$ cat config.mk
export PLATFORM = ihp-sg13g2
export DESIGN_NAME = fetch_unit
export DESIGN_NICKNAME = d
export VERILOG_FILES = /design/src/rtl/fetch_pkg.sv /design/src/rtl/fetch_queue.sv /design/src/rtl/fetch_unit.sv
export SDC_FILE = /design/constraint.sdc
export NUM_CORES = 1
export LEC_CHECK = 0
export BUFFER_PORTS_ARGS = -buffer_cell sg13g2_buf_2
export CAP_MARGIN = 20
export CORE_MARGIN = 20
export CORE_UTILIZATION = 48
export CTS_CLUSTER_SIZE = 7
export DETAILED_ROUTE_END_ITERATION = 10
export PLACE_DENSITY = 0.76
export SYNTH_ARGS = -nofsm -noshare
export SYNTH_HDL_FRONTEND = slang
export SYNTH_SLANG_ARGS = --single-unit
export TNS_END_PERCENT = 5
$ cat constraint.sdc
create_clock -name clk -period 2.5 [get_ports clk]
set_input_delay 0.25 -clock clk [delete_from_list [all_inputs] [get_ports clk]]
set_output_delay 0.25 -clock clk [all_outputs]
set_load 0.02 [all_outputs]
$ cat src/rtl/fetch_pkg.sv
// Shared types and constants for the instruction fetch front end.
// Optional misalignment check: FETCH_ALIGN_CHECK_EN.
package fetch_pkg;

  localparam int DEPTH_DEF = 2;

  localparam logic [31:0] NOP_INSTR = 32'h0000_0013;

  typedef struct packed {
    logic [31:0] pc;
    logic [31:0] instr;
    logic        filled;
    logic        misalign;
  } fetch_entry_t;

endpackage

$ cat src/rtl/fetch_queue.sv
// In-order fetch buffer: reserve at tail, fill oldest unfilled,
// pop at head, clear on redirect.
module fetch_queue
  import fetch_pkg::*;
#(
  parameter int DEPTH = DEPTH_DEF
) (
  input  logic         clk,
  input  logic         reset,
  input  logic         clear,
  input  logic         rsv,
  input  logic [31:0]  rsv_pc,
  input  logic         rsv_pre,
  input  logic         fill,
  input  logic [31:0]  fill_data,
  input  logic         pop,
  output fetch_entry_t head,
  output logic         head_valid
);

  localparam int PW = $clog2(DEPTH);

  fetch_entry_t      ent_q [DEPTH];
  fetch_entry_t      ent_d [DEPTH];
  logic [PW-1:0]     wr_q, wr_d;
  logic [PW-1:0]     rd_q, rd_d;
  logic [PW:0]       cnt_q, cnt_d;
  logic [PW-1:0]     fl_ptr;
  logic              fl_hit;

  // Fill pointer: oldest reserved entry still waiting for memory.
  always_comb begin
    fl_ptr = rd_q;
    fl_hit = 1'b0;
    for (int i = 0; i < DEPTH; i++) begin
      if (!fl_hit && ((PW+1)'(i) < cnt_q) &&
          !ent_q[rd_q + PW'(i)].filled) begin
        fl_ptr = rd_q + PW'(i);
        fl_hit = 1'b1;
      end
    end
  end

  // Next state: clear wins, otherwise fill, pop and reserve together.
  always_comb begin
    ent_d = ent_q;
    wr_d  = wr_q;
    rd_d  = rd_q;
    cnt_d = cnt_q;
    if (clear) begin
      for (int i = 0; i < DEPTH; i++) ent_d[i] = '0;
      wr_d  = '0;
      rd_d  = '0;
      cnt_d = '0;
    end else begin
      if (fill && fl_hit) begin
        ent_d[fl_ptr].instr  = fill_data;
        ent_d[fl_ptr].filled = 1'b1;
      end
      if (pop) rd_d = rd_q + PW'(1);
      if (rsv) begin
        ent_d[wr_q] = '{pc:       rsv_pc,
                        instr:    rsv_pre ? NOP_INSTR : 32'h0,
                        filled:   rsv_pre,
                        misalign: rsv_pre};
        wr_d = wr_q + PW'(1);
      end
      cnt_d = cnt_q + (PW+1)'(rsv) - (PW+1)'(pop);
    end
  end

  // Queue state registers.
  always_ff @(posedge clk or negedge reset) begin
    if (!reset) begin
      for (int i = 0; i < DEPTH; i++) ent_q[i] <= '0;
      wr_q  <= '0;
      rd_q  <= '0;
      cnt_q <= '0;
    end else begin
      ent_q <= ent_d;
      wr_q  <= wr_d;
      rd_q  <= rd_d;
      cnt_q <= cnt_d;
    end
  end

  assign head       = ent_q[rd_q];
  assign head_valid = (cnt_q != '0) && ent_q[rd_q].filled;

endmodule

$ cat src/rtl/fetch_unit.sv
// Fetch front end: memory handshake, credit and kill accounting.
// Optional misalignment check: FETCH_ALIGN_CHECK_EN.
module fetch_unit
  import fetch_pkg::*;
#(
  parameter int DEPTH = DEPTH_DEF
) (
  input  logic        clk,
  input  logic        reset,
  input  logic [31:0] pc_in,
  output logic        pc_advance,
  input  logic        flush,
  output logic        imem_req,
  output logic [31:0] imem_addr,
  input  logic        imem_gnt,
  input  logic        imem_rvalid,
  input  logic [31:0] imem_rdata,
  output logic        id_valid,
  input  logic        id_ready,
  output logic [31:0] id_instr,
  output logic [31:0] id_pc
`ifdef FETCH_ALIGN_CHECK_EN
  ,
  output logic        id_misalign
`endif
);

  localparam int CW = $clog2(DEPTH) + 1;

  logic          started_q, started_d;
  logic [CW-1:0] alloc_q, alloc_d;
  logic [CW-1:0] drop_q, drop_d;
  logic [CW-1:0] out_q, out_d;

  logic          credit;
  logic          mis;
  logic          mgrant;
  logic          rsp_any;
  logic          dropping;
  logic          fill;
  logic          pop;
  fetch_entry_t  head;
  logic          head_valid;

`ifdef FETCH_ALIGN_CHECK_EN
  assign mis = |pc_in[1:0];
`else
  assign mis = 1'b0;
`endif

  assign credit = started_q & ~flush &
                  (({1'b0, alloc_q} + {1'b0, drop_q})
                   < (CW+1)'(DEPTH));

  assign imem_req   = credit & ~mis;
  assign imem_addr  = {pc_in[31:2], 2'b00};
  assign pc_advance = credit & (mis | imem_gnt);
  assign mgrant     = imem_req & imem_gnt;

  assign rsp_any  = imem_rvalid &
                    ((drop_q != '0) | (out_q != '0));
  assign dropping = imem_rvalid & (drop_q != '0);
  assign fill     = imem_rvalid & (drop_q == '0) &
                    (out_q != '0) & ~flush;
  assign pop      = head_valid & id_ready & ~flush;

  // Credit, outstanding and kill counters; flush moves
  // outstanding requests into the drop count.
  always_comb begin
    started_d = 1'b1;
    alloc_d   = alloc_q;
    drop_d    = drop_q;
    out_d     = out_q;
    if (flush) begin
      alloc_d = '0;
      out_d   = '0;
      drop_d  = drop_q + out_q - CW'(rsp_any);
    end else begin
      alloc_d = alloc_q + CW'(pc_advance) - CW'(pop);
      out_d   = out_q + CW'(mgrant) - CW'(fill);
      drop_d  = drop_q - CW'(dropping);
    end
  end

  // Control registers.
  always_ff @(posedge clk or negedge reset) begin
    if (!reset) begin
      started_q <= 1'b0;
      alloc_q   <= '0;
      drop_q    <= '0;
      out_q     <= '0;
    end else begin
      started_q <= started_d;
      alloc_q   <= alloc_d;
      drop_q    <= drop_d;
      out_q     <= out_d;
    end
  end

  fetch_queue #(
    .DEPTH (DEPTH)
  ) u_queue (
    .clk        (clk),
    .reset      (reset),
    .clear      (flush),
    .rsv        (pc_advance),
    .rsv_pc     (pc_in),
    .rsv_pre    (mis),
    .fill       (fill),
    .fill_data  (imem_rdata),
    .pop        (pop),
    .head       (head),
    .head_valid (head_valid)
  );

  assign id_valid = head_valid;
  assign id_instr = head.instr;
  assign id_pc    = head.pc;

`ifdef FETCH_ALIGN_CHECK_EN
  assign id_misalign = head.misalign;
`else
  logic unused_mis;
  assign unused_mis = head.misalign;
`endif

endmodule

==> out/results.txt, run 1 <==
The flow ran to the end, but the final reports show violations. The final reports fail on max-fanout violations. After detailed placement, the total cell area comes to 14900 um2. The class of the tightest hold or removal check was primary input to flop. The capture point of the worst reg-to-reg path was u_queue.ent_q[33]. Entering global routing, the biggest net connects 17 pins. The routed design has 27600 um of wire. The main combinational cell family by area after synthesis is multiplexers. Setup violations remaining at the end of the flow were counted as 0. The share of synthesized area occupied by flip-flops and latches is 0.507, and the via count is 5856. The worst register-to-register path has a depth of 7.

The most common flop cell mapped by yosys was sg13g2_dfrbpq_1. The number of antenna cells inserted was 0. The tap cell instance count is 0, and the accumulated negative setup slack is 0 ps.

The clock drives 141 sinks. The cell sitting at the root of the clock tree is a sg13g2_buf_8. The minimum period implied by the final worst setup slack is 1710 ps, and the total length of routed Metal4 wires is 550 um.

The most critical setup path has its startpoint at drop_q[0]. After synthesis, the mean cell area works out to 18.7 um2. The compound-cell area share of the yosys netlist came out at 0.105. Clock skew on the completed layout was measured at 9.52 ps. After detailed routing, the average wire length per cell comes to 28.7 um.

The starting utilization of the core area is 0.499. Number of pins exceeding their max-slew limit in the final report: 0. The area growth from synthesis to layout is 20.9%.

The number of global-route vias before repair is 6123, and the number of design rule violations left after detail routing is 0. The worst register-to-register path begins at drop_q[0]. For this run the aggregate overflow at the end of global routing stands at 0.

For this design the ratio of total power to cell area is 375 nW/um2. The number of nets with antenna violations after routing is 0. The number of distinct library cell variants in the gate-level netlist after synthesis was 34. The tools report the max-fanout violation count as 1.

Summed over all cells, the static leakage comes to 802 nW. Data on the critical path is required at its endpoint by 2740 ps. For the flop-to-flop setup slack, the log shows 790 ps. During placement, the flow inserted port buffers numbering 166. The via-per-instance ratio is 6.09.

Count of boundary I/O pins: 169. The run gives 13600 um2 as the cell area after technology mapping. Measured slew at the worst slew-check pin: 423 ps. The worst hold slack was 70.6 ps. The yosys synthesis warning count was 1; the number of max-cap violations was 0. The uppermost layer routed was Metal4. For the routed length on Metal2, the log shows 14000 um.

Once the clock tree was built, the setup fixing pass inserted 0 buffers. The fraction of final layout cells with drive strength greater than 1 works out to 0.236. The critical path ends at u_queue.ent_q[33]. The first global-routing pass estimated 41900 um of wire. Number of H-tree levels: 5. STA puts the critical path data arrival time at 1940 ps. In this run the standard cell core region covers 27300 um2. The tools report the kind of capture point of the worst setup path as a flop. Buffers inserted to repair hold after CTS numbered 0.

The height of the die was 208 um; the iteration count of the initial detailed-routing pass was 4. For this block, the initial DRC count from the detailed router was 282. Of all nets on the critical path, the largest fanout is 8. The type of origin of the critical path was a flop. The die covers 43500 um2. The logs give 0.0841 for the total global-route track usage and 370 ps for the latest clock arrival within the worst-skew pair.

The worst setup path is of the flop to flop kind. The x dimension of the die was 208 um. For the initial antenna violation count, the log shows 0. Once the clock tree was built, the resizer swapped 0 gates to a different size.

Summing all non-filler instances in the final layout gives an area of 16500 um2. Detailed placement ended at an HPWL of 21200 um. The count of endpoints failing hold in the final timing report came out at 0. Counting every instance in the synthesized netlist gives 727. The tools report the amount of wire on Metal3 after detailed routing as 13100 um. The basic-gate share of the synthesized area counting and, or, nand and nor cells was 0.128; the register bit total from synthesis was 141.

The worst slew slack as a fraction of its limit is 0.831, and the fraction of the cycle the final worst path needs is 0.683. Across the VDD grid, the largest voltage drop is 5.18 mV. At the end of the flow, the number of nets in the layout was 1021. Clock-pin slew was measured on the worst setup and hold paths at 30 ps. At the end of routability-driven placement, the weighted congestion stood at 0.578. Setup repair after global routing left no endpoint under its margin. Clock tree synthesis inserted a total of 49 buffers. The buffer depth of the longest clock path is 3, and the maximum frequency from static timing analysis is 0.586 GHz. The area share of xor/xnor cells in the synthesized design is 0.00320.

TritonCTS built the clock tree. The share of cell area taken by muxes after synthesis was 0.176; the number of rows in the core area was 43.
-- report_power, final --
part	switching [W]	internal [W]	total, W
Sequential	0.0000147	0.00311	0.00312
Combinational	0.000187	0.000135	0.000322
Clock	0.000815	0.00191	0.00272
Total	0.00102	0.00515	0.00617
-- cells in the mapped netlist (3+ instances only) --
cell | instances | share of area
sg13g2_nand4_1 | 3 | 0.0024
sg13g2_a21oi_1 | 72 | 0.048
sg13g2_nor2b_1 | 71 | 0.047
sg13g2_nand2b_1 | 4 | 0.0027
sg13g2_nor3_1 | 7 | 0.0047
sg13g2_or2_1 | 3 | 0.0020
sg13g2_a21o_1 | 5 | 0.0047
sg13g2_buf_8 | 10 | 0.017
sg13g2_buf_1 | 66 | 0.035
sg13g2_xnor2_1 | 3 | 0.0032
sg13g2_a22oi_1 | 4 | 0.0032
sg13g2_inv_1 | 5 | 0.0020
sg13g2_dfrbpq_1 | 141 | 0.51
sg13g2_and2_1 | 3 | 0.0020
sg13g2_o21ai_1 | 73 | 0.049
sg13g2_buf_4 | 11 | 0.012
sg13g2_buf_2 | 14 | 0.0093
sg13g2_and3_1 | 3 | 0.0028
sg13g2_mux2_1 | 132 | 0.18
sg13g2_nor2_1 | 11 | 0.0059
sg13g2_nand3_1 | 68 | 0.045
-- worst min-delay path by stage --
stage	to	startpoint	cells past startpoint	slack [ps]
2_1_floorplan	u_queue.ent_q[2]	u_queue.ent_q[2]	2	280
3_3_place_gp	u_queue.ent_q[69]	u_queue.ent_q[69]	2	290
3_5_place_dp	u_queue.ent_q[92]	u_queue.ent_q[92]	2	300
4_1_cts	u_queue.ent_q[15]	imem_rdata[13]	3	50
5_1_grt	u_queue.ent_q[95]	imem_rdata[27]	3	40
6_report	u_queue.ent_q[74]	imem_rdata[6]	3	70
-- worst max-delay path: stages, from the launching register on --
cell and delay (ps):
sg13g2_dfrbpq_1 220, sg13g2_nand2b_1 190, sg13g2_buf_1 160, sg13g2_nor4_2 380, sg13g2_buf_1 240, sg13g2_buf_1 200
sg13g2_nand3_1 110, sg13g2_a21oi_1 90
-- cell usage in the layout (no fill, tap or decap), types with 3 or more instances in the layout --
master / count
sg13g2_nand4_1: 3
sg13g2_xnor2_1: 3
sg13g2_a21oi_1: 72
sg13g2_nand2b_1: 4
sg13g2_or2_1: 3
sg13g2_inv_1: 18
sg13g2_nand3_1: 68
sg13g2_a21o_1: 5
sg13g2_mux2_1: 132
sg13g2_nor2b_1: 71
sg13g2_buf_1: 101
sg13g2_o21ai_1: 73
sg13g2_dfrbpq_1: 141
sg13g2_buf_2: 172
sg13g2_nor2_1: 11
sg13g2_and3_1: 3
sg13g2_nor3_1: 7
sg13g2_buf_16: 16
sg13g2_and2_1: 3
sg13g2_buf_8: 33
sg13g2_a22oi_1: 4
-- per-layer routing --
layer	vias up	global-route usage
Metal5	-	0
Metal4	0	0.000618
Metal3	99	0.144
Metal2	2660	0.198
Metal1	3097	-
-- stage by stage --
step / power (W) / worst slack (ps) / cells / utilization
after floorplan: 0.00332 / 1280 / 728 / -
after global placement: 0.00346 / 782 / 900 / 0.545
after detailed placement: 0.00347 / 757 / 900 / 0.545
after CTS: 0.00619 / 796 / 962 / 0.603
after global routing: 0.00633 / 647 / 962 / 0.603
final: 0.00617 / 793 / 962 / 0.603
-- layout make-up --
cell class                 instances  area, um2
clock buffer                      49       1500
clock inverter                    13       70.8
fill                            1353      10800
inverter                           6       38.1
multi-input combinational        476       5620
sequential                       141       6910
tie                                3       21.8
timing repair buffer             274       2310
-- sequential cells by signal, summed over array words and instances (netlist names) --
| signal | count |
|---|---|
| started_q | 1 |
| u_queue.ent_q | 130 |
| alloc_q | 2 |
| u_queue.cnt_q | 2 |
| out_q | 2 |
| u_queue.wr_q | 1 |
| u_queue.rd_q | 1 |
| drop_q | 2 |
-- kinds of logic after synthesis --
family                    Yosys count
muxes                             132
and+or+nand+nor                   186
xor gates and xnor gates            3
other                               2
DFF                               141
buffers and inverters             108
AOI/OAI and AO/OA                 155
Power figures use the tool's default switching activity.
==> inputs of run 2 (changes only) <==
==> constraint.sdc (replaced) <==
create_clock -name clk -period 1.7 [get_ports clk]
set_input_delay 0.17 -clock clk [delete_from_list [all_inputs] [get_ports clk]]
set_output_delay 0.17 -clock clk [all_outputs]
set_load 0.02 [all_outputs]
==> out/results.txt, run 2 (synthesized netlist as in run 1, its figures left out) <==
The flip-flop count of the largest register, all copies and words added came out at 130 (unchanged). The startpoint of the worst-slack reg-to-reg timing path was drop_q[1]. For the core outline area, the log shows 27300 um2 (unchanged). Standby leakage power: 769 nW (-4.1%). The run gives 0 (unchanged) as the number of nets with antenna violations after routing. The clock transition time at the flip-flop clock pins of the worst setup and hold paths was 20 ps (about the same). The latest clock arrival within the worst-skew pair is 370 ps (about the same), and the count of boundary I/O pins is 169 (unchanged). TritonCTS built the clock tree.

Cell at the root of the clock tree: sg13g2_buf_8. In this run the critical register-to-register path is captured at u_queue.ent_q[103]. The placed cell area is 15000 um2 (+0.57%). Traced cell by cell, the critical path runs through buf_2, buf_2, buf_1, mux2_1, buf_2. The number of setup violations in the final report was 0 (unchanged); the worst endpoint data arrival time was 1410 ps (-530 ps).

The largest stage delay on the critical path is 210 ps (-170 ps). The critical-path maximum fanout was 8 (unchanged). The x dimension of the die is 208 um (unchanged), and the amount of wire on Metal3 after detailed routing is 13600 um (+4.1%). The max-fanout violation count is 1 (unchanged). The tools report the end point of the critical path as id_instr[29]. Global-route wire length before repair: 45700 um (+9.0%). The worst setup path is captured at a primary output. The number of sinks on the clock net was 141 (unchanged). The fraction of the cycle the final worst path needs was 0.928. Total global-route track usage: 0.0914 (+0.00730). The tools report the iteration count of the initial detailed-routing pass as 4 (unchanged).

The type of origin of the critical path is a flop. Via count: 6288 (+7.4%). The run gives 0 ps (unchanged) as the accumulated negative setup slack. The final reports fail on max-fanout violations. The buffer depth of the longest clock path is 3 (unchanged), and the flop-to-flop setup slack is 180 ps (-610 ps).

The minimum period implied by the final worst setup slack works out to 1580 ps. Critical path's most frequent cell: sg13g2_buf_2. The starting utilization of the core area is 0.499 (unchanged), and the maximum vdd drop is 8.36 mV (+62%).

The total detailed-routing wirelength was 30000 um (+8.4%). The register with the most flip-flops is u_queue.ent_q. The cell area power density works out to 523 nW/um2 (+40%).

The routed length per instance came out at 29.2 um (+1.5%). Leaving out fill and tap cells, the most frequent cells in the layout are sg13g2_buf_2, sg13g2_dfrbpq_1, sg13g2_mux2_1. The slowest stage of the critical path is the sg13g2_dfrbpq_1 cell. The finished layout cell area is 17500 um2 (+6.2%), and the worst slew slack as a fraction of its limit is 0.814 (-0.0175). The class of the tightest hold or removal check was primary input to flop. For the count of routing violations after the opening detailed-route iteration, the log shows 389 (+38%). The run finished, with violations left. For the total grt overflow, the log shows 0 (unchanged). Number of inserted filler cells in the final layout: 1240 (-8.4%).

The area growth from synthesis to layout is 28.4%. For the number of antenna cells inserted, the log shows 0 (unchanged). The number of design rule violations left after detail routing was 0 (unchanged). The total length of routed Metal4 wires is 763 um (+39%).

The TritonCTS buffer count was 49 (unchanged). Setup repair after global routing left no endpoint under its margin. Height of the die: 208 um (unchanged). The die area was 43500 um2 (unchanged). For the number of global-route vias before repair, the log shows 6630 (+8.3%). The fraction of final layout cells with drive strength greater than 1 is 0.239 (+0.00259), and the routed length on Metal2 is 15600 um (+11%).

The tools report the number of H-tree levels as 5 (unchanged). The first element of the critical path is u_queue.rd_q. The required time at the worst-slack endpoint was 1530 ps (-1210 ps). The net count reported at finish was 1086 (+6.4%). The count of port buffers added during placement works out to 166 (unchanged).

Leading cell type in the layout, fill and taps excluded: sg13g2_buf_2. The measured slew at the worst slew-check pin works out to 467 ps (+44.0 ps). The critical path is of the flop to primary output type.

The placed wire-length estimate came out at 21600 um (+1.9%). The number of max-cap violations is 0 (unchanged), and the initial antenna violation count is 0 (unchanged). For this run, the top clock speed supported by timing is 0.634 GHz.

The tap cell instance count was 0 (unchanged); the number of rows in the core area was 43 (unchanged). The count of endpoints failing hold in the final timing report was 0 (unchanged); the number of cells traversed by the worst register-to-register path was 5 (-2). The via-per-instance ratio is 6.12 (+0.58%), and the pin count of the biggest net entering global routing is 17 (unchanged).

The number of pins exceeding their max-slew limit in the final report was 0 (unchanged); the number of setup buffers added after CTS was 0 (unchanged). The tools report the worst setup skew after layout as 5.05 ps (-4.47 ps). For the routability congestion estimate, the log shows 0.583 (+0.87%).
-- run 2: changes by cell type in the layout (fill, tap and decap cells not counted), sizes merged --
cell | before | now
buf | 323 | 331
dlygate4sd3 | 0 | 57
-- run 2: report_power, final --
part | internal (W) | switching, W | total, W
Clock | 0.00281 | 0.00118 | 0.00399
Sequential | 0.00457 | 0.0000216 | 0.00459
Combinational | 0.000272 | 0.000293 | 0.000566
Total | 0.00765 | 0.00149 | 0.00914
-- run 2: how the worst min path moves through the flow --
stage | from | end | slack [ps] | cells after the start
3_3_place_gp | u_queue.ent_q[94] | u_queue.ent_q[94] | 290 | 2
4_1_cts | pc_in[0] | u_queue.ent_q[34] | 0.3 | 2
6_report | pc_in[30] | u_queue.ent_q[130] | 20 | 2
5_1_grt | pc_in[11] | u_queue.ent_q[45] | 1 | 2
2_1_floorplan | reset | alloc_q[0] | 270 | 0
3_5_place_dp | u_queue.ent_q[30] | u_queue.ent_q[30] | 300 | 2
-- run 2: worst max-delay path, delay by kind of cell (launching register included) --
| family | cells | cell delay (ps) |
|---|---|---|
| buffers and inverters | 4 | 620 |
| flip-flops | 1 | 210 |
| multiplexers | 1 | 210 |
-- run 2: final cells by class --
type,count,area (um2),area share
clock inverter,13,70.8,0.00405
multi-input combinational,476,5620,0.321
tie,3,21.8,0.00124
timing repair buffer,339,3330,0.191
inverter,6,38.1,0.00218
sequential,141,6910,0.395
clock buffer,49,1500,0.0860
-- run 2: stage by stage --
stage                     setup WS (ps)  power (W)  std cells  hold WS [ps]  utilization
final                               122    0.00914       1027          15.9        0.641
after global routing               3.03    0.00938       1027         0.970        0.641
after CTS                          10.4    0.00916       1025         0.344        0.639
after detailed placement            108    0.00511        908           298        0.548
after global placement              139    0.00510        908           293        0.548
after floorplan                     483    0.00489        728           267            -
-- run 2: what timing repair did --
action                                  in CTS  in global routing
gates resized for setup                      1                  5
endpoints found under the setup margin       1                 14
endpoints found under the hold margin      100                  3
hold buffers                                55                  2
-- run 2: layer usage --
metal   global-route usage  share of wire  up-vias
Metal5                   0              0        -
Metal4             0.00186          0.025        0
Metal3               0.149           0.45      151
Metal2               0.223           0.52     2912
Metal1                   -              -     3225
==> inputs of run 3 (changes only) <==
--- a/config.mk
+++ b/config.mk
@@ -14,5 +14,6 @@
 export PLACE_DENSITY = 0.76
 export SYNTH_ARGS = -nofsm -noshare
 export SYNTH_HDL_FRONTEND = slang
+export SYNTH_HIERARCHICAL = 1
 export SYNTH_SLANG_ARGS = --single-unit
 export TNS_END_PERCENT = 5
==> out/results.txt, run 3 <==
The tree is rooted in a sg13g2_buf_8. The tools report the maximum vdd drop as 7.88 mV (-5.8%). The largest stage delay on the critical path was 270 ps (+60 ps). The routability congestion estimate is 0.533 (-8.5%). The tools report the number of rows in the core area as 43 (unchanged). The library cells used most frequently in the layout, excluding fill and tap cells, are sg13g2_nand2_1, sg13g2_buf_2, sg13g2_dfrbpq_1. X dimension of the die: 206 um (-1.1%). The checks that failed: max-fanout violations. The logs give 0 (unchanged) for the number of antenna cells inserted and 0.00758 W (-0.95%) for the cell internal power dissipation. The tools report the cell area after technology mapping as 13200 um2 (-2.8%). The cell family with the largest share of critical-path delay was buffers and inverters. The worst setup skew after layout is 8.21 ps (+3.16 ps), and the number of design rule violations left after detail routing is 0 (unchanged). Total global-route track usage: 0.0931 (+0.00167).

The flow ran to the end, but the final reports show violations. The logs give 0 (unchanged) for the initial antenna violation count and 4 (+3) for the yosys synthesis warning count. The via-per-instance ratio is 6.05 (-1.2%), and the maximum frequency from static timing analysis is 0.622 GHz (-1.9%). The run gives 0 (unchanged) as the total grt overflow. The synthesis-to-finish area growth came out at 30.6%. The tap cell instance count is 0 (unchanged), and the via count is 6669 (+6.1%). For the number of sinks on the clock net, the log shows 141 (unchanged). The run gives 0.444 (+0.008) as the fraction of power consumed by the clock network. The tightest min-delay check is of the primary input to flop type. Latest clock arrival within the worst-skew pair: 370 ps (about the same).

The count of port buffers added during placement was 166 (unchanged). The fraction of final layout cells with drive strength greater than 1 was 0.218 (-0.0210); the least setup slack across all paths after layout was 91.8 ps (-30.2 ps). For the pin count of the biggest net entering global routing, the log shows 17 (unchanged).

For the worst endpoint data arrival time, the log shows 1440 ps (+30 ps). The critical path is of the flop to primary output type. The number of buffers and inverters on the critical path is 3 (-1), and the number of pins exceeding their max-slew limit in the final report is 0 (unchanged). More flip-flops sit in one register than any other, and that register is u_queue/ent_q. The critical-path maximum fanout was 8 (unchanged); the mean area per synthesized cell was 16.8 um2 (-10%). The placed wire-length estimate came out at 21600 um (about the same). The cell at the slowest stage of the critical path is sg13g2_dfrbpq_1.

The tools report the count of routing violations after the opening detailed-route iteration as 414 (+6.4%). The max-fanout violation count was 1 (unchanged). The logs give 0 (unchanged) for the number of nets with antenna violations after routing and 735 nW (-4.4%) for the standby leakage power.

The number of max-cap violations is 0 (unchanged). The critical path goes through buf_1, buf_2, mux2_1, buf_2. Global-route wire length before repair: 45700 um (-0.13%).

The routed length per instance works out to 27.2 um (-6.8%). For the required time at the worst-slack endpoint, the log shows 1530 ps (about the same). The library cell used most frequently in the layout, excluding fill and tap cells, is sg13g2_nand2_1. The logs give 170 ps (about the same) for the flop-to-flop setup slack and 0.492 (-0.00699) for the starting utilization of the core area. The minimum period implied by the final worst setup slack came out at 1610 ps (+30.2 ps).

The fraction of the cycle the final worst path needs was 0.946 (+0.0178). Setup repair after global routing could not meet its margin everywhere. The total power was 0.00910 W (-0.53%); the number of H-tree levels was 5 (unchanged). The height of the die was 206 um (-1.1%).

The net load switching power was 0.00152 W (+1.6%). TritonCTS built the clock tree. The run gives 3 (unchanged) as the buffer depth of the longest clock path. The post-place setup slack was 110 ps (+1.70 ps). The measured slew at the worst slew-check pin was 262 ps (-205 ps).

Switching share of total power: 0.167 (+0.00353). The worst slew slack as a fraction of its limit was 0.895 (+0.0816). The run gives 5 (+1) as the iteration count of the initial detailed-routing pass. The run gives 0 (unchanged) as the count of endpoints failing hold in the final timing report.

Critical path's most frequent cell: sg13g2_buf_2. The core outline area was 26900 um2 (-1.4%); the synthesized instance count was 789 (+8.5%). For the total detailed-routing wirelength, the log shows 30000 um (+0.13%).

The number of global-route vias before repair came out at 6676 (+0.69%). The run gives 169 (unchanged) as the count of boundary I/O pins. The clock transition time at the flip-flop clock pins of the worst setup and hold paths was 30 ps (about the same). The kind of capture point of the worst setup path is a primary output. The net count reported at finish was 1162 (+7.0%); the cell area power density was 526 nW/um2 (+0.62%). The worst setup path is launched from a flop.

The die area was 42500 um2 (-2.3%). The number of setup violations in the final report was 0 (unchanged); the power share of the sequential group was 0.502 (about the same). The TritonCTS buffer count is 49 (unchanged). Combinational group share of total power: 0.054 (-0.008). The flip-flop count of the largest register, all copies and words added works out to 130 (unchanged).
==> run 3: area by class of cell <==
class,instances,area [um2]
fill,1287,9620
inverter,9,49.0
tie,4,29.0
sequential,141,6910
timing repair buffer,348,3440
multi-input combinational,539,5290
clock inverter,13,70.8
clock buffer,49,1500
==> run 3: stage by stage <==
| step | area (um2) | TNS (ps) | util | hold slack, ps | std cells |
|---|---|---|---|---|---|
| floorplan | 13300 | 0 | - | 267 | 791 |
| global placement | 14700 | 0 | 0.546 | 283 | 980 |
| detailed placement | 14700 | 0 | 0.546 | 286 | 980 |
| CTS | 17300 | 0 | 0.642 | 14.1 | 1103 |
| global route | 17300 | -6.03 | 0.642 | 12.8 | 1103 |
| finish | 17300 | 0 | 0.642 | 25.9 | 1103 |
==> run 3: path summary, 6_finish.rpt <==
check / start / to / depth (start not counted)
max: u_queue/rd_q / id_instr[21] / 4
max reg2reg: drop_q[1] / u_queue/ent_q[110] / 9
min: imem_gnt / out_q[1] / 3
min reg2reg: u_queue/ent_q[125] / u_queue/ent_q[125] / 2
max in group asynchronous: reset / u_queue/ent_q[111] / 3
min in group asynchronous: reset / u_queue/ent_q[25] / 2
==> run 3: worst reg2reg max path, stage delays in order, from the launching register on <==
cell and delay [ps]:
sg13g2_dfrbpq_1 190, sg13g2_nor2_2 120, sg13g2_nand4_1 150, sg13g2_inv_1 60
sg13g2_nor2b_1 160, sg13g2_buf_1 180, sg13g2_buf_1 170, sg13g2_buf_1 180
sg13g2_nand2_1 100, sg13g2_a21oi_1 80
==> run 3: timing repair <==
item | in CTS | in global routing
hold buffers | 61 | 0
resized for setup | 3 | 6
endpoints found under the setup margin | 19 | 34
setup buffers | 0 | 0
endpoints found under the hold margin | 120 | 0
pin swaps | 0 | 0
==> run 3: power groups by stage <==
stage | clock network, W | registers, W | logic (W)
floorplan | 0 | 0.00459 | 0.000193
global placement | 0 | 0.00460 | 0.000394
detailed placement | 0 | 0.00460 | 0.000399
CTS | 0.00405 | 0.00456 | 0.000486
global route | 0.00422 | 0.00456 | 0.000531
finish | 0.00404 | 0.00456 | 0.000490
==> run 3: per-layer routing <==
metal	track usage	vias up	routed length, um
Metal1	-	3380	-
Metal2	0.252	3119	16900
Metal5	0	-	0
Metal4	0.00127	0	804
Metal3	0.133	170	12300
